Note: the PDK is modified. The flow below ran on ASAP7 with modified .lib files, in which the cells' delays, pin capacitances and power were randomly rescaled. The results are therefore not those of the original ASAP7. The other PDK files (.lef, .gds, wire RC) are unchanged.

--- config.mk ---
export PLATFORM = asap7
export DESIGN_NAME = usr_cmd_sequencer
export DESIGN_NICKNAME = d
export VERILOG_FILES = /design/src/rtl/usr_pkg.sv /design/src/rtl/usr_shift_cnt.sv /design/src/rtl/usr_cmd_sequencer.sv
export SDC_FILE = /design/constraint.sdc
export NUM_CORES = 1
export LEC_CHECK = 0
export ABC_AREA = 1
export BC_NLDM_LIB_FILES = /design/modified/asap7sc7p5t_AO_RVT_FF_nldm_211120.lib /design/modified/asap7sc7p5t_INVBUF_RVT_FF_nldm_220122.lib /design/modified/asap7sc7p5t_OA_RVT_FF_nldm_211120.lib /design/modified/asap7sc7p5t_SIMPLE_RVT_FF_nldm_211120.lib /design/modified/asap7sc7p5t_SEQ_RVT_FF_nldm_220123.lib
export BUFFER_PORTS_ARGS = -buffer_cell BUFx2_ASAP7_75t_R
export CAP_MARGIN = 40
export CORE_MARGIN = 3
export CORE_UTILIZATION = 40
export CORNER = BC
export CTS_CLUSTER_DIAMETER = 20
export DETAILED_ROUTE_END_ITERATION = 8
export PLACE_DENSITY = 0.77
export SYNTH_ARGS = -nofsm -noshare
export SYNTH_HDL_FRONTEND = slang
export SYNTH_SLANG_ARGS = --single-unit
--- constraint.sdc ---
# times in ps, capacitances in fF
create_clock -name i_clk -period 385 [get_ports i_clk]
set_input_delay 57.75 -clock i_clk [delete_from_list [all_inputs] [get_ports i_clk]]
set_output_delay 57.75 -clock i_clk [all_outputs]
set_load 3 [all_outputs]
--- src/rtl/usr_pkg.sv ---
// Shared encodings for the universal shift register command sequencer:
// command opcodes, register mode selects and the sequencer state set.
package usr_pkg;

    // Command opcodes as presented on cmd_op
    localparam logic [1:0] OP_LOAD = 2'b00;
    localparam logic [1:0] OP_SHR  = 2'b01;
    localparam logic [1:0] OP_SHL  = 2'b10;
    localparam logic [1:0] OP_ROL  = 2'b11;

    // Mode select understood by the downstream shift register
    localparam logic [1:0] SEL_HOLD = 2'b00;
    localparam logic [1:0] SEL_SHR  = 2'b01;
    localparam logic [1:0] SEL_SHL  = 2'b10;
    localparam logic [1:0] SEL_LOAD = 2'b11;

    typedef enum logic [1:0] {
        ST_IDLE  = 2'd0,
        ST_LOAD  = 2'd1,
        ST_SHIFT = 2'd2,
        ST_DONE  = 2'd3
    } state_e;

endpackage

--- src/rtl/usr_shift_cnt.sv ---
// Down-counter holding the remaining shift operations of the current command.
// Saturates at zero so a stray decrement can never wrap to a long run.
module usr_shift_cnt #(
    parameter int CNT_W = 3
) (
    input  logic             i_clk,
    input  logic             clr,
    input  logic             load,
    input  logic [CNT_W-1:0] load_val,
    input  logic             dec,
    output logic             is_one,
    output logic             is_zero
);

    logic [CNT_W-1:0] cnt_q;
    logic [CNT_W-1:0] cnt_d;

    // Load has priority over decrement; decrement stops at zero
    always_comb begin
        cnt_d = cnt_q;
        if (load) begin
            cnt_d = load_val;
        end else if (dec && (cnt_q != '0)) begin
            cnt_d = cnt_q - 1'b1;
        end
    end

    // Count register, cleared asynchronously
    always_ff @(posedge i_clk or negedge clr) begin
        if (!clr) begin
            cnt_q <= '0;
        end else begin
            cnt_q <= cnt_d;
        end
    end

    assign is_one  = (cnt_q == CNT_W'(1));
    assign is_zero = (cnt_q == '0);

endmodule

--- src/rtl/usr_cmd_sequencer.sv ---
// Command sequencer for a 4-bit universal shift register. Accepts one
// LOAD/SHR/SHL/ROL command per valid/ready handshake and steps the register
// one operation per clock, finishing with a single-cycle done pulse.
// Optional abort support is compiled in when USR_CMD_ABORT_EN is defined.
module usr_cmd_sequencer
    import usr_pkg::*;
#(
    parameter int WIDTH = 4,
    parameter int CNT_W = 3
) (
    input  logic             i_clk,
    input  logic             clr,
    input  logic             cmd_valid,
    output logic             cmd_ready,
    input  logic [1:0]       cmd_op,
    input  logic [WIDTH-1:0] cmd_data,
    input  logic [CNT_W-1:0] cmd_cnt,
    input  logic             cmd_fill,
    input  logic [WIDTH-1:0] q_fb,
`ifdef USR_CMD_ABORT_EN
    input  logic             abort,
    output logic             aborted,
`endif
    output logic [1:0]       sel,
    output logic [WIDTH-1:0] par_out,
    output logic             sr_in,
    output logic             sl_in,
    output logic             busy,
    output logic             done
);

    state_e           state_q, state_d;
    logic [1:0]       op_q, op_d;
    logic [WIDTH-1:0] data_q, data_d;
    logic             fill_q, fill_d;
    logic             cnt_load;
    logic             cnt_dec;
    logic             cnt_is_one;
    logic             cnt_is_zero;
`ifdef USR_CMD_ABORT_EN
    logic             aborted_q, aborted_d;
`endif

    // Only the MSB of the register feeds back (rotate-left source)
    logic unused_q_fb;
    assign unused_q_fb = ^q_fb[WIDTH-2:0];

    usr_shift_cnt #(
        .CNT_W (CNT_W)
    ) u_cnt (
        .i_clk    (i_clk),
        .clr      (clr),
        .load     (cnt_load),
        .load_val (cmd_cnt),
        .dec      (cnt_dec),
        .is_one   (cnt_is_one),
        .is_zero  (cnt_is_zero)
    );

    // Next-state, command latch and counter control
    always_comb begin
        state_d  = state_q;
        op_d     = op_q;
        data_d   = data_q;
        fill_d   = fill_q;
        cnt_load = 1'b0;
        cnt_dec  = 1'b0;
`ifdef USR_CMD_ABORT_EN
        aborted_d = 1'b0;
`endif
        case (state_q)
            ST_IDLE: begin
                if (cmd_valid) begin
                    op_d     = cmd_op;
                    fill_d   = cmd_fill;
                    cnt_load = 1'b1;
                    if (cmd_op == OP_LOAD) begin
                        // Data only captured for LOAD so par_out keeps the
                        // last loaded value across shift commands.
                        data_d  = cmd_data;
                        state_d = ST_LOAD;
                    end else if (cmd_cnt != '0) begin
                        state_d = ST_SHIFT;
                    end else begin
                        state_d = ST_DONE;
                    end
                end
            end
            ST_LOAD: begin
                state_d = ST_DONE;
`ifdef USR_CMD_ABORT_EN
                aborted_d = abort;
`endif
            end
            ST_SHIFT: begin
                cnt_dec = 1'b1;
                // is_zero is a safety exit; a zero count never enters SHIFT
                if (cnt_is_one || cnt_is_zero) begin
                    state_d = ST_DONE;
`ifdef USR_CMD_ABORT_EN
                end else if (abort) begin
                    state_d   = ST_DONE;
                    aborted_d = 1'b1;
`endif
                end
            end
            default: begin
                state_d = ST_IDLE;
            end
        endcase
    end

    // State and latched command fields
    always_ff @(posedge i_clk or negedge clr) begin
        if (!clr) begin
            state_q <= ST_IDLE;
            op_q    <= OP_LOAD;
            data_q  <= '0;
            fill_q  <= 1'b0;
`ifdef USR_CMD_ABORT_EN
            aborted_q <= 1'b0;
`endif
        end else begin
            state_q <= state_d;
            op_q    <= op_d;
            data_q  <= data_d;
            fill_q  <= fill_d;
`ifdef USR_CMD_ABORT_EN
            aborted_q <= aborted_d;
`endif
        end
    end

    // Register drive decoded from state and latched fields only
    always_comb begin
        sel   = SEL_HOLD;
        sr_in = 1'b0;
        sl_in = 1'b0;
        case (state_q)
            ST_LOAD: begin
                sel = SEL_LOAD;
            end
            ST_SHIFT: begin
                case (op_q)
                    OP_SHR: begin
                        sel   = SEL_SHR;
                        sr_in = fill_q;
                    end
                    OP_SHL: begin
                        sel   = SEL_SHL;
                        sl_in = fill_q;
                    end
                    OP_ROL: begin
                        sel   = SEL_SHL;
                        sl_in = q_fb[WIDTH-1];
                    end
                    default: begin
                        sel = SEL_HOLD;
                    end
                endcase
            end
            default: begin
                sel = SEL_HOLD;
            end
        endcase
    end

    assign par_out   = data_q;
    assign cmd_ready = (state_q == ST_IDLE);
    assign busy      = (state_q != ST_IDLE);
    assign done      = (state_q == ST_DONE);
`ifdef USR_CMD_ABORT_EN
    assign aborted   = aborted_q;
`endif

endmodule

--- asap7_excerpts/config.mk ---
# From asap7/config.mk (excerpt)
# A value set with ?= is a default, which the design's own settings replace.
export DONT_USE_CELLS          = *x1p*_ASAP7* *xp*_ASAP7*
export DONT_USE_CELLS          += SDF* ICG*
export IO_PLACER_H             ?= M4
export IO_PLACER_V             ?= M5
export MIN_ROUTING_LAYER       ?= M2
export MIN_CLK_ROUTING_LAYER   ?= M4
export MAX_ROUTING_LAYER       ?= M7
--- asap7_excerpts/tech.lef ---
# From asap7/lef/asap7_tech_1x_201209.lef (excerpt)
LAYER M2
  TYPE ROUTING ;
  DIRECTION HORIZONTAL ;
  WIDTH 0.018 ;
  PITCH 0.045 0.036 ;
END M2
LAYER M3
  TYPE ROUTING ;
  DIRECTION VERTICAL ;
  PITCH 0.036 ;
  WIDTH 0.018 ;
END M3
LAYER M4
  TYPE ROUTING ;
  DIRECTION HORIZONTAL ;
  PITCH 0.048 ;
  WIDTH 0.024 ;
END M4
LAYER M5
  TYPE ROUTING ;
  DIRECTION VERTICAL ;
  PITCH 0.048 ;
  WIDTH 0.024 ;
END M5
LAYER M6
  TYPE ROUTING ;
  DIRECTION HORIZONTAL ;
  PITCH 0.064 ;
  WIDTH 0.032 ;
END M6
LAYER M7
  TYPE ROUTING ;
  DIRECTION VERTICAL ;
  PITCH 0.064 ;
  WIDTH 0.032 ;
  TYPE ROUTING ;
  DIRECTION VERTICAL ;
END M7
# From asap7/lef/asap7sc7p5t_28_R_1x_220121a.lef (excerpt)
SITE asap7sc7p5t
  CLASS CORE ;
  SIZE 0.054 BY 0.270 ;
END asap7sc7p5t
--- asap7_excerpts/setRC.tcl ---
# From asap7/setRC.tcl (excerpt)
# kohm/um and fF/um, for estimates until the routed wires are extracted.
set_layer_rc -layer M2 -resistance 4.62311E-02 -capacitance 1.84542E-01
set_layer_rc -layer M3 -resistance 3.63251E-02 -capacitance 1.53955E-01
set_layer_rc -layer M4 -resistance 2.03083E-02 -capacitance 1.89434E-01
set_layer_rc -layer M5 -resistance 1.93005E-02 -capacitance 1.71593E-01
set_layer_rc -layer M6 -resistance 1.18619E-02 -capacitance 1.76146E-01
set_layer_rc -layer M7 -resistance 1.25311E-02 -capacitance 1.47030E-01
set_wire_rc -signal -resistance 3.23151E-02 -capacitance 1.73323E-01
set_wire_rc -clock -resistance 5.13971E-02 -capacitance 1.44549E-01
--- asap7_excerpts/modified/cells.lib ---
/* modified .lib (not the original values) */
/* An excerpt, not the whole library; the values are the modified ones that the flow read. Cells:
   for some kinds of gate, the type with the most total area after synthesis of run 1. It also
   covers part of the worst setup path after layout of run 1. Some of that path's arcs have their
   delay table, with only the index points near the path's slews and loads. Further tables are
   examples, with their first few index points only. All files have the units and conditions of the
   first. Other cells, attributes and tables are omitted. */
/* /design/modified/asap7sc7p5t_AO_RVT_FF_nldm_211120.lib (modified) */
library (asap7sc7p5t_AO_RVT_FF_nldm_211120) {
  delay_model : table_lookup;
  capacitive_load_unit (1,ff);
  leakage_power_unit : "1pW";
  time_unit : "1ps";
  voltage_unit : "1V";
  nom_voltage : 0.77;
  lu_table_template (delay_template_7x7_x1) {
    variable_1 : input_net_transition;
    variable_2 : total_output_net_capacitance;
  }
  power_lut_template (power_template_7x7_x1) {
    variable_1 : input_transition_time;
    variable_2 : total_output_net_capacitance;
  }
  cell (AOI21x1_ASAP7_75t_R) {
    area : 0.11664;
    leakage_power () {
      value : 112.302;
    }
    pin (Y) {
      direction : output;
      function : "(!A1 * !B) + (!A2 * !B)";
      timing () {
        related_pin : "A1";
        timing_sense : negative_unate;
        timing_type : combinational;
        cell_rise (delay_template_7x7_x1) {
          index_1 ("5, 10");
          index_2 ("0.36, 0.72, 1.44");
          values ( \
            "5.84878, 6.86428, 8.79917", \
            "6.77018, 7.89911, 9.86752" \
          );
        }
      }
      internal_power () {
        related_pin : "B";
        when : "(!A1 * !A2)";
        rise_power (power_template_7x7_x1) {
          index_1 ("5, 10, 20");
          index_2 ("0.36, 0.72");
          values ( \
            "0.217616, 0.22082", \
            "0.213954, 0.215731", \
            "0.216798, 0.217434" \
          );
        }
      }
    }
    pin (A1) {
      direction : input;
      capacitance : 1.23979;
    }
    pin (A2) {
      direction : input;
      capacitance : 1.08977;
    }
    pin (B) {
      direction : input;
      capacitance : 1.24162;
    }
  }
}
/* /design/modified/asap7sc7p5t_INVBUF_RVT_FF_nldm_220122.lib (modified) */
library (asap7sc7p5t_INVBUF_RVT_FF_nldm_211120) {
  lu_table_template (delay_template_7x7_x1) {
    variable_1 : input_net_transition;
    variable_2 : total_output_net_capacitance;
  }
  power_lut_template (power_template_7x7_x1) {
    variable_1 : input_transition_time;
    variable_2 : total_output_net_capacitance;
  }
  cell (BUFx2_ASAP7_75t_R) {
    area : 0.0729;
    pin (Y) {
      direction : output;
      function : "A";
      timing () {
        related_pin : "A";
        timing_sense : positive_unate;
        timing_type : combinational;
        cell_fall (delay_template_7x7_x1) {
          index_1 ("5, 10");
          index_2 ("2.88, 5.76");
          values ( \
            "20.9114, 26.0241", \
            "23.1084, 28.1819" \
          );
        }
      }
    }
    pin (A) {
      direction : input;
      capacitance : 0.611665;
    }
  }
  cell (BUFx6f_ASAP7_75t_R) {
    area : 0.1458;
    leakage_power () {
      value : 524.469;
    }
    pin (Y) {
      direction : output;
      function : "A";
    }
    pin (A) {
      direction : input;
      capacitance : 1.41315;
    }
  }
  cell (INVx1_ASAP7_75t_R) {
    area : 0.04374;
    leakage_power () {
      value : 78.2789;
    }
    pin (Y) {
      direction : output;
      function : "!A";
      timing () {
        related_pin : "A";
        timing_sense : negative_unate;
        timing_type : combinational;
        cell_rise (delay_template_7x7_x1) {
          index_1 ("40, 80");
          index_2 ("1.44, 2.88");
          values ( \
            "15.8478, 22.0839", \
            "21.4139, 29.7268" \
          );
        }
      }
      internal_power () {
        related_pin : "A";
        rise_power (power_template_7x7_x1) {
          index_1 ("5, 10");
          index_2 ("0.72, 1.44, 2.88");
          values ( \
            "0.135819, 0.139881, 0.143214", \
            "0.130771, 0.133215, 0.13569" \
          );
        }
      }
    }
    pin (A) {
      direction : input;
      capacitance : 1.00506;
    }
  }
}
/* /design/modified/asap7sc7p5t_OA_RVT_FF_nldm_211120.lib (modified) */
library (asap7sc7p5t_OA_RVT_FF_nldm_211120) {
  lu_table_template (delay_template_7x7_x1) {
    variable_1 : input_net_transition;
    variable_2 : total_output_net_capacitance;
  }
  cell (OA21x2_ASAP7_75t_R) {
    area : 0.10206;
    leakage_power () {
      value : 169.302;
    }
    pin (Y) {
      direction : output;
      function : "(A1 * B) + (A2 * B)";
      timing () {
        related_pin : "A1";
        timing_sense : positive_unate;
        timing_type : combinational;
        cell_rise (delay_template_7x7_x1) {
          index_1 ("5, 10, 20");
          index_2 ("1.44, 2.88");
          values ( \
            "25.8794, 30.0666", \
            "28.2975, 32.4858", \
            "32.9338, 37.0789" \
          );
        }
      }
    }
    pin (A1) {
      direction : input;
      capacitance : 0.754396;
    }
    pin (A2) {
      direction : input;
      capacitance : 0.791158;
    }
    pin (B) {
      direction : input;
      capacitance : 0.776312;
    }
  }
}
/* /design/modified/asap7sc7p5t_SIMPLE_RVT_FF_nldm_211120.lib (modified) */
library (asap7sc7p5t_SIMPLE_RVT_FF_nldm_250407) {
  lu_table_template (delay_template_7x7) {
    variable_1 : input_net_transition;
    variable_2 : total_output_net_capacitance;
  }
  cell (AND2x2_ASAP7_75t_R) {
    area : 0.08748;
    pin (Y) {
      direction : output;
      function : "(A * B)";
      timing () {
        related_pin : "A";
        timing_sense : positive_unate;
        timing_type : combinational;
        cell_fall (delay_template_7x7) {
          index_1 ("20, 40");
          index_2 ("1.44, 2.88");
          values ( \
            "30.5162, 33.9926", \
            "38.6257, 42.2554" \
          );
        }
      }
    }
    pin (A) {
      direction : input;
      capacitance : 0.769117;
    }
    pin (B) {
      direction : input;
      capacitance : 0.784735;
    }
  }
  cell (AND3x1_ASAP7_75t_R) {
    area : 0.08748;
    cell_leakage_power : 150.889;
    leakage_power () {
      value : 150.889;
    }
    pin (Y) {
      direction : output;
      function : "(A * B * C)";
    }
    pin (A) {
      direction : input;
      capacitance : 0.888518;
    }
    pin (B) {
      direction : input;
      capacitance : 0.832928;
    }
    pin (C) {
      direction : input;
      capacitance : 0.877767;
    }
  }
  cell (NAND2x1_ASAP7_75t_R) {
    area : 0.08748;
    cell_leakage_power : 110.995;
    leakage_power () {
      value : 110.995;
    }
    pin (Y) {
      direction : output;
      function : "(!A) + (!B)";
      timing () {
        related_pin : "A";
        timing_sense : negative_unate;
        timing_type : combinational;
        cell_rise (delay_template_7x7) {
          index_1 ("5, 10, 20");
          index_2 ("0.72, 1.44");
          values ( \
            "13.5711, 17.0751", \
            "16.4395, 19.9644", \
            "21.515, 25.7091" \
          );
        }
      }
    }
    pin (A) {
      direction : input;
      capacitance : 1.55373;
    }
    pin (B) {
      direction : input;
      capacitance : 1.55599;
    }
  }
  cell (NOR2x1_ASAP7_75t_R) {
    area : 0.08748;
    cell_leakage_power : 111.471;
    leakage_power () {
      value : 111.471;
    }
    pin (Y) {
      direction : output;
      function : "(!A * !B)";
      timing () {
        related_pin : "B";
        timing_sense : negative_unate;
        timing_type : combinational;
        cell_fall (delay_template_7x7) {
          index_1 ("20, 40");
          index_2 ("1.44, 2.88");
          values ( \
            "15.8828, 21.6983", \
            "20.1785, 27.8103" \
          );
        }
      }
    }
    pin (A) {
      direction : input;
      capacitance : 1.15481;
    }
    pin (B) {
      direction : input;
      capacitance : 1.17044;
    }
  }
  cell (TIEHIx1_ASAP7_75t_R) {
    area : 0.04374;
    cell_leakage_power : 1.52213;
    leakage_power () {
      value : 1.52213;
    }
    pin (H) {
      direction : output;
      function : "1";
    }
  }
  cell (XOR2x2_ASAP7_75t_R) {
    area : 0.16038;
    cell_leakage_power : 312.286;
    leakage_power () {
      value : 312.286;
    }
    pin (Y) {
      direction : output;
      function : "(A * !B) + (!A * B)";
      timing () {
        related_pin : "A";
        timing_sense : non_unate;
        timing_type : combinational;
        cell_rise (delay_template_7x7) {
          index_1 ("5, 10, 20");
          index_2 ("1.44, 2.88, 5.76");
          values ( \
            "30.5122, 33.927, 39.7401", \
            "32.4503, 35.8706, 41.6825", \
            "35.8211, 39.2443, 45.0598" \
          );
        }
      }
    }
    pin (A) {
      direction : input;
      capacitance : 1.33441;
    }
    pin (B) {
      direction : input;
      capacitance : 1.44953;
    }
  }
}
/* /design/modified/asap7sc7p5t_SEQ_RVT_FF_nldm_220123.lib (modified) */
library (asap7sc7p5t_SEQ_RVT_FF_nldm_220123) {
  lu_table_template (delay_template_7x7) {
    variable_1 : input_net_transition;
    variable_2 : total_output_net_capacitance;
  }
  power_lut_template (passive_power_template_7x1) {
    variable_1 : input_transition_time;
  }
  cell (DFFASRHQNx1_ASAP7_75t_R) {
    area : 0.37908;
    leakage_power () {
      value : 417.569;
    }
    pin (QN) {
      direction : output;
      function : "IQN";
      timing () {
        related_pin : "CLK";
        timing_sense : non_unate;
        timing_type : rising_edge;
        cell_rise (delay_template_7x7) {
          index_1 ("10, 20, 40");
          index_2 ("5.76, 11.52");
          values ( \
            "82.8135, 106.574", \
            "86.7169, 110.468", \
            "92.3727, 116.114" \
          );
        }
      }
    }
    pin (CLK) {
      direction : input;
      capacitance : 0.684287;
      internal_power () {
        when : "(!D * !RESETN * !SETN * !QN)";
        rise_power (passive_power_template_7x1) {
          index_1 ("5, 10, 20");
          values ( \
            "0.344535, 0.33955, 0.334721" \
          );
        }
      }
    }
    pin (D) {
      direction : input;
      capacitance : 0.847863;
    }
    pin (RESETN) {
      direction : input;
      capacitance : 1.09196;
    }
    pin (SETN) {
      direction : input;
      capacitance : 1.58367;
    }
    ff (IQN,IQNN) {
      clear : "!SETN";
      clocked_on : "CLK";
      next_state : "!D";
      preset : "!RESETN";
    }
  }
}
Results with the modified .lib:
; Word-level counts from Yosys, hierarchy flattened
; Cells that the tools add are included.
[totals]
ff_bits = 12
latchBits = 0
mem_bits_rw = 0
rom_bits = 0
inputBits = 17
output_inout_bits = 11
n_memories = 0
[op_classes]
n_addsub = 1
mul = 0
n_div = 0
order_cmp = 0
n_eq_ne = 9
shift = 0
mux = 16
n_bitwise = 0
reduce_logical = 13
[ops]
columns = operator, count
row1 = $eq A2 B2 Y1 const B, 4
row2 = $pmux W2 S2, 2
row3 = $mux W1, 7
row4 = $mux W2, 3
row5 = $mux W3, 2
row6 = $pmux W2 S3, 1
row7 = $reduce_bool A3 Y1, 2
row8 = $eq A2 B1 Y1 const B, 2
row9 = $logic_not A2 Y1, 2
row10 = $ne A2 B2 Y1 const B, 2
row11 = $reduce_and A2 Y1, 2
row12 = $reduce_bool A2 Y1, 2
row13 = $eq A3 B1 Y1 const B, 1
row14 = $logic_not A3 Y1, 1
row15 = $reduce_and A3 Y1, 1
row16 = $sub A3 B1 Y3 const B, 1
row17 = $pmux W1 S2, 1
row18 = $reduce_or A2 Y1, 1
row19 = $logic_and A1 B1 Y1, 1
row20 = $logic_or A1 B1 Y1, 1

; Depth between registers and ports, before layout
; Gate-level depths: netlist of run 1.
[logic_depth]
ltp_word = 5
depth_mapped = 6

; By module
; From an unflattened synthesis of run 1, not the netlist that was laid out.
[unflattened]
cells_unflattened = 105
area_unflattened_um2 = 13.035
[by_module_without_submodules]
columns = mod, n_inst, cells_per_inst, area_per_inst_um2, seq_area_each_um2
row1 = usr_cmd_sequencer, 1, 69, 8.908, 3.412
row2 = usr_shift_cnt, 1, 36, 4.126, 1.137

; Least setup slack after synthesis of run 1
; Ideal clock, no wire load.
[synth_path]
path_type = register -> output
from = reg state_q[1]
to = out sl_in
arrival_ps = 194.2
slack_ps = 133.0
path_stages_with_launch = 5
path_buffers = 0
cell_sequence = DFFASRHQNx1 > NOR2x2 > INVx1 > NOR2x1 > AND2x2
[synth_via]
elab_chain_cells = 2
[synth_rtl]
columns = item, line
row1 = start: declaration, usr_cmd_sequencer.sv:32  ; state_e state_q, state_d;
row2 = start signal: assignment, usr_cmd_sequencer.sv:124  ; state_q <= state_d;
row3 = $eq A2 B2 Y1, usr_cmd_sequencer.sv:139  ; case (state_q)
row4 = $mux W1, usr_cmd_sequencer.sv:139
row5 = end: declaration, usr_cmd_sequencer.sv:27  ; output logic sl_in,
; Every way passes these cells.

; Final worst setup path of run 1
; Ends and elaborated chain as after synthesis.

; Use of the excerpt's cells after synthesis of run 1
[synth_cell_usage]
columns = cell, count, total_area_um2
row1 = DFFASRHQNx1, 12, 4.549
row2 = AOI21x1, 17, 1.983
row3 = INVx1, 17, 0.744
row4 = NOR2x1, 7, 0.612
row5 = AND3x1, 4, 0.350
row6 = BUFx6f, 2, 0.292
row7 = AND2x2, 2, 0.175
row8 = XOR2x2, 1, 0.160
row9 = OA21x2, 1, 0.102
row10 = NAND2x1, 1, 0.087
row11 = TIEHIx1, 1, 0.044
row12 = types not in the excerpt (8), 19, 2.274
row13 = all cells, 84, 11.372

; Cell delays on the worst setup path of the routed design of run 1
; With extracted wires. A load is pins plus wire; the timer also models wire resistance, so a delay can differ from the table's value at that load.
[layout_path_start]
path_type = register -> output
launch_clk_at_ps = 44.0
[layout_arcs]
columns = cell, arc, edges, wire_delay_in_ps, input_slew_ps, load_fF, arc_delay_ps
row1 = DFFASRHQNx1, CLK to QN, rise to rise, 0.0, 28.4, 7.69, 96.8
row2 = NOR2x2, A to Y, rise to fall, 0.6, 81.2, 5.18, 37.7
row3 = INVx1, A to Y, fall to rise, 0.4, 44.9, 2.72, 22.2
row4 = NOR2x1, B to Y, rise to fall, 0.2, 27.8, 1.50, 17.8
row5 = AND2x2, A to Y, fall to fall, 0.1, 27.2, 0.63, 31.5
row6 = BUFx2, A to Y, fall to fall, 0.0, 8.9, 3.25, 23.1
[layout_path_end]
arrival_ps = 274.7
t_required_ps = 327.2
slack_ps = 52.5

Results with the modified .lib:
==> results of run 1 <==
[cell type report]
type                    instances  area [um^2]  share of cell area
flip-flops and latches         12         4.55               0.309
well taps                      36         1.05              0.0713
repair buffers                 24         1.75               0.119
inverters                      21         1.05              0.0713
multi-input cells              48         5.44               0.369
tie cells                      12        0.525              0.0356
clock buffers                   4        0.365              0.0248
[critical path: stages, from the launching register on]
cell	delay (ps)
DFFASRHQNx1	97
NOR2x2	38
INVx1	22
NOR2x1	18
AND2x2	31
BUFx2	23
[path summary, 6_finish.rpt]
check / end / cells past startpoint
max: sl_in / 5
min: state_q[0] / 1
max reg2reg: par_out[1] / 4
min reg2reg: par_out[2] / 3
max in group asynchronous: par_out[3] / 1
min in group i_clk: par_out[0] / 3
[registers in the layout, summed over array words and instances, names as in the netlist]
signal and cells:
op_q 2, par_out 4, u_cnt.cnt_q 3, state_q 2
fill_q 1
[power breakdown]
group / internal (mW) / switching, mW
Sequential: 0.0853 / 0.0239
Clock: 0.0176 / 0.0200
Combinational: 0.0597 / 0.126
Total: 0.163 / 0.170
[cells by family (layout without fill, tap and decap cells)]
kind of cell | count (synthesis) | after routing | share of synthesized area
buf+inv | 23 | 49 | 0.118
flops | 12 | 12 | 0.400
simple gates | 18 | 18 | 0.160
compound gates | 29 | 29 | 0.304
xor+xnor | 1 | 1 | 0.0141
other cells | 1 | 12 | 0.00385
[Yosys cell counts, drive strengths merged]
master,number,area (um^2)
AND2,2,0.175
AND3,4,0.350
AO21,7,0.612
AOI21,17,1.98
AOI211,2,0.350
AOI221,2,0.408
BUF,2,0.292
DFFASRHQN,12,4.55
INV,21,1.05
NAND2,1,0.0875
NOR2,10,1.05
NOR3,1,0.160
OA21,1,0.102
TIEHI,1,0.0437
XOR2,1,0.160
[layer usage]
layer,track usage,share of wire
M2,0.0456,0.35
M3,0.0409,0.42
M4,0.0206,0.14
M5,0.0150,0.093
M6,0,0
M7,0,0
==> impl_metrics.py, run 1 <==
metrics = {
    "logic_synthesis": {
        "syn_avg_cell_area_um2": 0.135,
        "synth-seq-area-share": 0.400,
        "syn_area_um2": 11.4,
        "ys_types": 19,
        "yosys_warnings": 1,
        "postSynthCellCount": 84,
        "synth-seq-cells": 12,
    },
    "worst_setup_path": {
        "rrSetupSlack_ps": 123,
        "cp.arrival_ps": 275,
        "r2r-start": "state_q[1]",
        "crit_type": "reg -> out",
        "crit_start": "state_q[1]",
        "crit_required_ps": 327,
        "critPathCaptureType": "output port",
        "cp-start-kind": "flip-flop",
        "path_max_fanout": 6,
    },
    "timing": {
        "worst_slew_pin_slew_ps": 153,
        "skew_ps": 3.43,
        "hold-worst-slack_ps": 7.52,
        "layout_setup_ws_ps": 52.5,
        "slew_headroom": 0.522,
        "tns_ps": 0,
        "fmax_mhz": 3010,
        "setup_viol": 0,
        "period_needed_ps": 332,
        "drv_slew": 0,
        "finalCritPeriodShare": 0.864,
        "rsz0062_at_grt": "no",
        "hold_viol": 0,
    },
    "cells_and_area": {
        "nNetsFinal": 139,
        "n_antenna_cell": 0,
        "final_core_util": 0.573,
        "design_area_um2": 14.7,
        "final_cell_mix": "BUFx2, INVx1, AOI21x1, DFFASRHQNx1, TIEHIx1",
        "n_fill_cell": 155,
        "mostFrequentLayoutCell": "BUFx2",
        "layout-drive-gt1-share": 0.322,
        "syn_to_final_growth_pct": 29.5,
        "stdcell_count": 157,
    },
    "cts": {
        "postCtsHoldBufs": 0,
        "numCtsBuffers": 3,
        "clk_latency_ps": 44,
        "post-cts-setup-buffers": 0,
        "cts.htree.levels": 1,
        "cts_sinks": 12,
        "cts_tree": "done",
        "clk_pin_slew_worst_paths_ps": 28,
        "clockBufferDepth": 2,
        "cts_resized": 0,
        "root_buffer": "BUFx2",
    },
    "drt": {
        "route.m3.wl_um": 103,
        "dr_wl_m4_um": 34,
        "wl_m2_um": 85,
        "vias": 807,
        "drt_iter0_drc": 15,
        "drt-total-wl_um": 246,
        "first_pass_iters": 2,
        "vias_per_cell": 5.14,
        "drc_errors": 0,
        "wl_per_cell_um": 1.57,
        "ant_nets": 0,
    },
    "min_path": {
        "hold_class": "in -> async",
    },
    "flow_run": {
        "cap_violations": 0,
    },
    "placement": {
        "io_buffers": 24,
        "placed_cell_area_um2": 14.4,
        "finalWeightedCongestion": 0.466,
        "dpl.cell_count": 153,
        "hpwl_um": 220,
        "place_ws_ps": 106,
    },
    "pwr": {
        "vdd_drop_max_v": 0.00727,
        "p_per_area_mw_per_mm2": 22600,
        "power_mw": 0.332,
        "leakage_nw": 12.3,
    },
    "global_route": {
        "grt.total_usage": 0.0245,
        "grt_first_pass_wirelength_um": 392,
        "grt_max_degree": 13,
        "globalRouteOverflowTotal": 0,
        "grt_pass1_vias": 826,
    },
    "die": {
        "rows": 18,
        "die_h_um": 11.3,
        "start_util": 0.442,
        "die_w_um": 11.3,
        "dieArea_um2": 128,
        "boundaryPins": 28,
        "core-area_um2": 25.7,
    },
    "run_status": {
        "status": "finished, final reports clean",
    },
}
Power figures use the tool's default switching activity.
==> inputs of run 2 (changes only) <==
Settings changed: CORE_UTILIZATION 40 to 45, PLACE_DENSITY 0.77 to 0.86.
Clock period 385 ps to 300 ps, I/O delays scaled along.
Results with the modified .lib:
==> run 2 against run 1 <==
Against the previous run: combinational power grew 39%; setup slack got worse by 40 ps; cell count up 1.3%; clock power decreased by 7.4%; largest cell class unchanged; clock skew shrank 1.0 ps; utilization is 8.3 points higher; via count is 3.2% higher; cell area increased by 1.6%; non-clock buffer count is 5 higher; register-to-register slack worse by 55 ps; clock-buffer cell count decreased by 1; flip-flop and latch count did not move.
==> impl_metrics.py, run 2 (synthesis gave the netlist of run 1 again) <==
metrics = {
    "die": {
        "start_util": 0.499,
        "rows": 17,
        "dieArea_um2": 122,
        "boundaryPins": 28,
        "core-area_um2": 22.8,
        "die_h_um": 11.0,
        "die_w_um": 11.0,
    },
    "drt": {
        "ant_nets": 0,
        "dr_wl_m4_um": 57,
        "wl_m2_um": 73,
        "vias_per_cell": 5.24,
        "route.m3.wl_um": 105,
        "drc_errors": 0,
        "vias": 833,
        "drt_iter0_drc": 7,
        "first_pass_iters": 2,
        "drt-total-wl_um": 250,
        "wl_per_cell_um": 1.57,
    },
    "placement": {
        "io_buffers": 24,
        "place_ws_ps": 38.8,
        "hpwl_um": 221,
        "finalWeightedCongestion": 0.487,
        "placed_cell_area_um2": 14.5,
    },
    "cells_and_area": {
        "syn_to_final_growth_pct": 31.5,
        "n_antenna_cell": 0,
        "n_fill_cell": 134,
        "design_area_um2": 15.0,
        "largest_reg_flops": 4,
        "mostFrequentLayoutCell": "BUFx2",
        "final_cell_mix": "BUFx2, AOI21x1, INVx1, DFFASRHQNx1, TIEHIx1",
        "layout-drive-gt1-share": 0.352,
        "nNetsFinal": 144,
    },
    "timing": {
        "slew_headroom": 0.781,
        "hold_viol": 0,
        "drv_slew": 0,
        "fmax_mhz": 3470,
        "period_needed_ps": 288,
        "tns_ps": 0,
        "layout_setup_ws_ps": 12.2,
        "skew_ps": 2.42,
        "worst_slew_pin_slew_ps": 70.1,
        "finalCritPeriodShare": 0.959,
        "setup_viol": 0,
        "rsz0062_at_grt": "no",
    },
    "cts": {
        "clockBufferDepth": 2,
        "clk_latency_ps": 42,
        "root_buffer": "BUFx2",
        "cts.htree.levels": 1,
        "cts_tree": "done",
        "numCtsBuffers": 3,
        "clk_pin_slew_worst_paths_ps": 25,
        "cts_sinks": 12,
    },
    "worst_setup_path": {
        "cp-start-kind": "flip-flop",
        "crit_required_ps": 255,
        "slowest_stage": "DFFASRHQNx1",
        "critical-path-max-stage-delay_ps": 74,
        "path_max_fanout": 5,
        "cp.arrival_ps": 243,
        "crit_chain": "INVx2 -> NOR2x2 -> INVx2 -> NOR2x1 -> AND2x2 -> BUFx2",
        "cp_common_cell": "INVx2",
        "critPathCaptureType": "output port",
        "crit_type": "reg -> out",
    },
    "global_route": {
        "grt_first_pass_wirelength_um": 416,
        "grt.total_usage": 0.0265,
        "globalRouteOverflowTotal": 0,
        "grt_pass1_vias": 866,
        "grt_max_degree": 13,
    },
    "run_status": {
        "status": "finished, final reports clean",
    },
    "pwr": {
        "power_mw": 0.426,
        "leakage_nw": 12.8,
        "vdd_drop_max_v": 0.00984,
        "p_per_area_mw_per_mm2": 28500,
    },
    "min_path": {
        "hold_class": "in -> reg",
    },
    "flow_run": {
        "cap_violations": 0,
    },
}
[run 2: final cells by class]
cell class | instances | area [um^2] | area share
repair buffers | 29 | 2.17 | 0.145
well taps | 34 | 0.991 | 0.0663
flip-flops and latches | 12 | 4.55 | 0.304
inverters | 21 | 1.06 | 0.0712
tie cells | 12 | 0.525 | 0.0351
clock buffers | 3 | 0.219 | 0.0146
multi-input cells | 48 | 5.44 | 0.364
[run 2: per-stage QoR]
step | hold WS (ps) | std cells | util
after floorplan | 20.7 | 95 | -
after global placement | 48.8 | 153 | 0.635
after detailed placement | 48.7 | 153 | 0.635
after CTS | 9.52 | 159 | 0.655
after global routing | 9.02 | 159 | 0.656
final | 9.74 | 159 | 0.656
[run 2: per-layer routing]
layer  vias to the layer above  track usage  part of all wire
M1                         338            -                 -
M2                         436       0.0451              0.29
M3                          48       0.0452              0.42
M4                          11       0.0305              0.23
M5                           0       0.0115             0.056
M6                           0            0                 0
M7                           -            0                 0
[run 2: power breakdown]
group / switching, mW / internal [mW] / total (mW)
sequential: 0.0256 / 0.109 / 0.135
clock: 0.0226 / 0.0122 / 0.0348
combinational: 0.172 / 0.0850 / 0.257
[run 2: worst max-delay path: cells and delay by family, from the launching register on]
| family | cells | cell delay [ps] |
|---|---|---|
| flip-flops | 1 | 74 |
| AND/OR/NAND/NOR | 3 | 71 |
| buffers and inverters | 3 | 54 |
[run 2: worst paths after layout]
path,from,endpoint,slack [ps],depth (start not counted)
setup / recovery,state_q[0],sl_in,12,6
hold / removal,cmd_data[0],par_out[0],10,3
setup reg to reg,state_q[1],par_out[0],67,6
hold reg to reg,par_out[1],par_out[1],62,3
max in group asynchronous,clr,op_q[0],268,2
min in group asynchronous,clr,par_out[0],15,2
[run 2: repair_timing]
item | CTS | global route
endpoints found under the setup margin | 2 | 1
hold endpoints to repair | 9 | 0
resized for setup | 0 | 1
setup buffers | 2 | 0
cloned | 0 | 0
hold buffers | 1 | 0
==> inputs of run 3 (changes only) <==
Settings changed: CAP_MARGIN 40 to 20, GPL_TIMING_DRIVEN set to 0.
Results with the modified .lib:
==> run 3 against run 2 <==
Against the previous run: worst hold slack worse by 1.8 ps; critical path depth unchanged; maximum frequency decreased by 0.42%; utilization up 2.0 points; global-route usage is 0.14 points higher; flip-flop and latch count unchanged; register-to-register slack improved by 3 ps; sequential power about the same.
==> impl_metrics.py, run 3 (synthesis gave the netlist of run 1 again) <==
metrics = {
    "worst_setup_path": {
        "slowest_stage": "DFFASRHQNx1",
        "path_max_fanout": 4,
        "crit_type": "reg -> out",
        "crit_family": "flip-flops",
        "crit_chain": "INVx2 -> NOR2x2 -> INVx2 -> NOR2x1 -> AND2x2 -> BUFx2",
        "r2r-start": "state_q[1]",
        "crit_required_ps": 255,
        "critPathCaptureType": "output port",
        "crit_buf_inv": 3,
        "cp_common_cell": "INVx2",
        "cp-start-kind": "flip-flop",
        "worstRegToRegCells": 6,
        "r2r_end": "par_out[1]",
        "cp.arrival_ps": 244,
        "rrSetupSlack_ps": 70,
        "critical-path-max-stage-delay_ps": 76,
    },
    "cts": {
        "clk_pin_slew_worst_paths_ps": 28,
        "numCtsBuffers": 3,
        "cts.htree.levels": 1,
        "root_buffer": "BUFx2",
        "clockBufferDepth": 2,
        "clk_latency_ps": 44,
        "cts_tree": "done",
        "cts_sinks": 12,
    },
    "drt": {
        "dr_wl_m4_um": 50,
        "vias": 867,
        "vias_per_cell": 5.35,
        "drc_errors": 0,
        "first_pass_iters": 2,
        "route.m3.wl_um": 124,
        "ant_nets": 0,
        "wl_per_cell_um": 1.67,
        "drt_iter0_drc": 10,
        "wl_m2_um": 84,
        "drt-total-wl_um": 270,
    },
    "pwr": {
        "power_mw": 0.452,
        "vdd_drop_max_v": 0.00908,
        "leakage_nw": 13.6,
        "p_per_area_mw_per_mm2": 29300,
    },
    "min_path": {
        "min-delay-start": "cmd_data[2]",
        "min_path_cells": 3,
        "hold_end": "par_out[2]",
        "hold_class": "in -> reg",
    },
    "die": {
        "boundaryPins": 28,
        "die_h_um": 11.0,
        "start_util": 0.499,
        "dieArea_um2": 122,
        "die_w_um": 11.0,
        "rows": 17,
        "core-area_um2": 22.8,
    },
    "timing": {
        "hold_viol": 0,
        "setup_viol": 0,
        "rsz0062_at_grt": "no",
        "period_needed_ps": 289,
        "fmax_mhz": 3460,
        "tns_ps": 0,
        "skew_ps": 2.94,
        "slew_headroom": 0.778,
        "finalCritPeriodShare": 0.964,
        "worst_slew_pin_slew_ps": 71.0,
        "drv_slew": 0,
    },
    "cells_and_area": {
        "final_cell_mix": "BUFx2, AOI21x1, INVx1, DFFASRHQNx1, TIEHIx1",
        "nNetsFinal": 146,
        "layout-drive-gt1-share": 0.367,
        "final_core_util": 0.676,
        "largest_reg_flops": 4,
        "n_fill_cell": 136,
        "n_antenna_cell": 0,
        "syn_to_final_growth_pct": 35.5,
        "design_area_um2": 15.4,
        "mostFrequentLayoutCell": "BUFx2",
    },
    "placement": {
        "placed_cell_area_um2": 14.5,
        "finalWeightedCongestion": 0.496,
        "io_buffers": 23,
        "hpwl_um": 229,
    },
    "global_route": {
        "globalRouteOverflowTotal": 0,
        "grt.total_usage": 0.0279,
        "grt_max_degree": 13,
        "grt_first_pass_wirelength_um": 425,
        "grt_pass1_vias": 863,
    },
    "run_status": {
        "status": "finished, final reports clean",
    },
    "flow_run": {
        "cap_violations": 0,
    },
}
## run 3: layer usage
metal  vias to the layer above  share of wire  GRT usage
M7                           -              0          0
M6                           0              0          0
M5                           0          0.041     0.0115
M4                          11           0.19     0.0289
M3                          43           0.46     0.0511
M2                         470           0.31     0.0468
M1                         343              -          -
## run 3: where the power goes
group	switching [mW]	internal [mW]
combinational	0.175	0.0930
sequential	0.0259	0.109
clock	0.0258	0.0226
total	0.227	0.225
## run 3: worst max path at each step
stage | start | endpoint | slack, ps | cells past startpoint
3_3_place_gp | state_q[1] | sl_in | 34 | 5
5_1_grt | state_q[0] | sl_in | 3 | 6
3_5_place_dp | state_q[1] | sl_in | 30 | 5
2_1_floorplan | state_q[1] | sl_in | 61 | 4
6_report | state_q[0] | sl_in | 11 | 6
4_1_cts | state_q[0] | sl_in | 1 | 6
## run 3: repair_timing
action	in CTS	in global routing
setup buffers	3	2
hold endpoints to repair	12	0
hold buffers	1	0
endpoints found under the setup margin	3	1
resized for setup	0	1
## run 3: per-stage QoR
| stage | setup WS [ps] | std cells | hold slack, ps |
|---|---|---|---|
| final | 10.9 | 162 | 7.98 |
| after global routing | 3.05 | 162 | 5.99 |
| after CTS | 1.27 | 160 | 7.13 |
| after detailed placement | 29.7 | 152 | 48.8 |
| after global placement | 34.0 | 152 | 48.8 |
| after floorplan | 60.8 | 95 | 20.7 |
## run 3: cell type report
class,instances,area [um^2],area share
multi-input cells,48,5.44,0.353
plain buffers,2,0.292,0.0189
clock buffers,4,0.365,0.0237
inverters,21,1.06,0.0691
flip-flops and latches,12,4.55,0.295
repair buffers,29,2.19,0.142
well taps,34,0.991,0.0643
tie cells,12,0.525,0.0341
## run 3: worst reg2reg max path, stage by stage, from the launching register on
cell and delay, ps:
DFFASRHQNx1 77, BUFx3 35, AND3x1 25, BUFx6f 27, INVx6 15, NOR2x2 18, AOI21x1 14
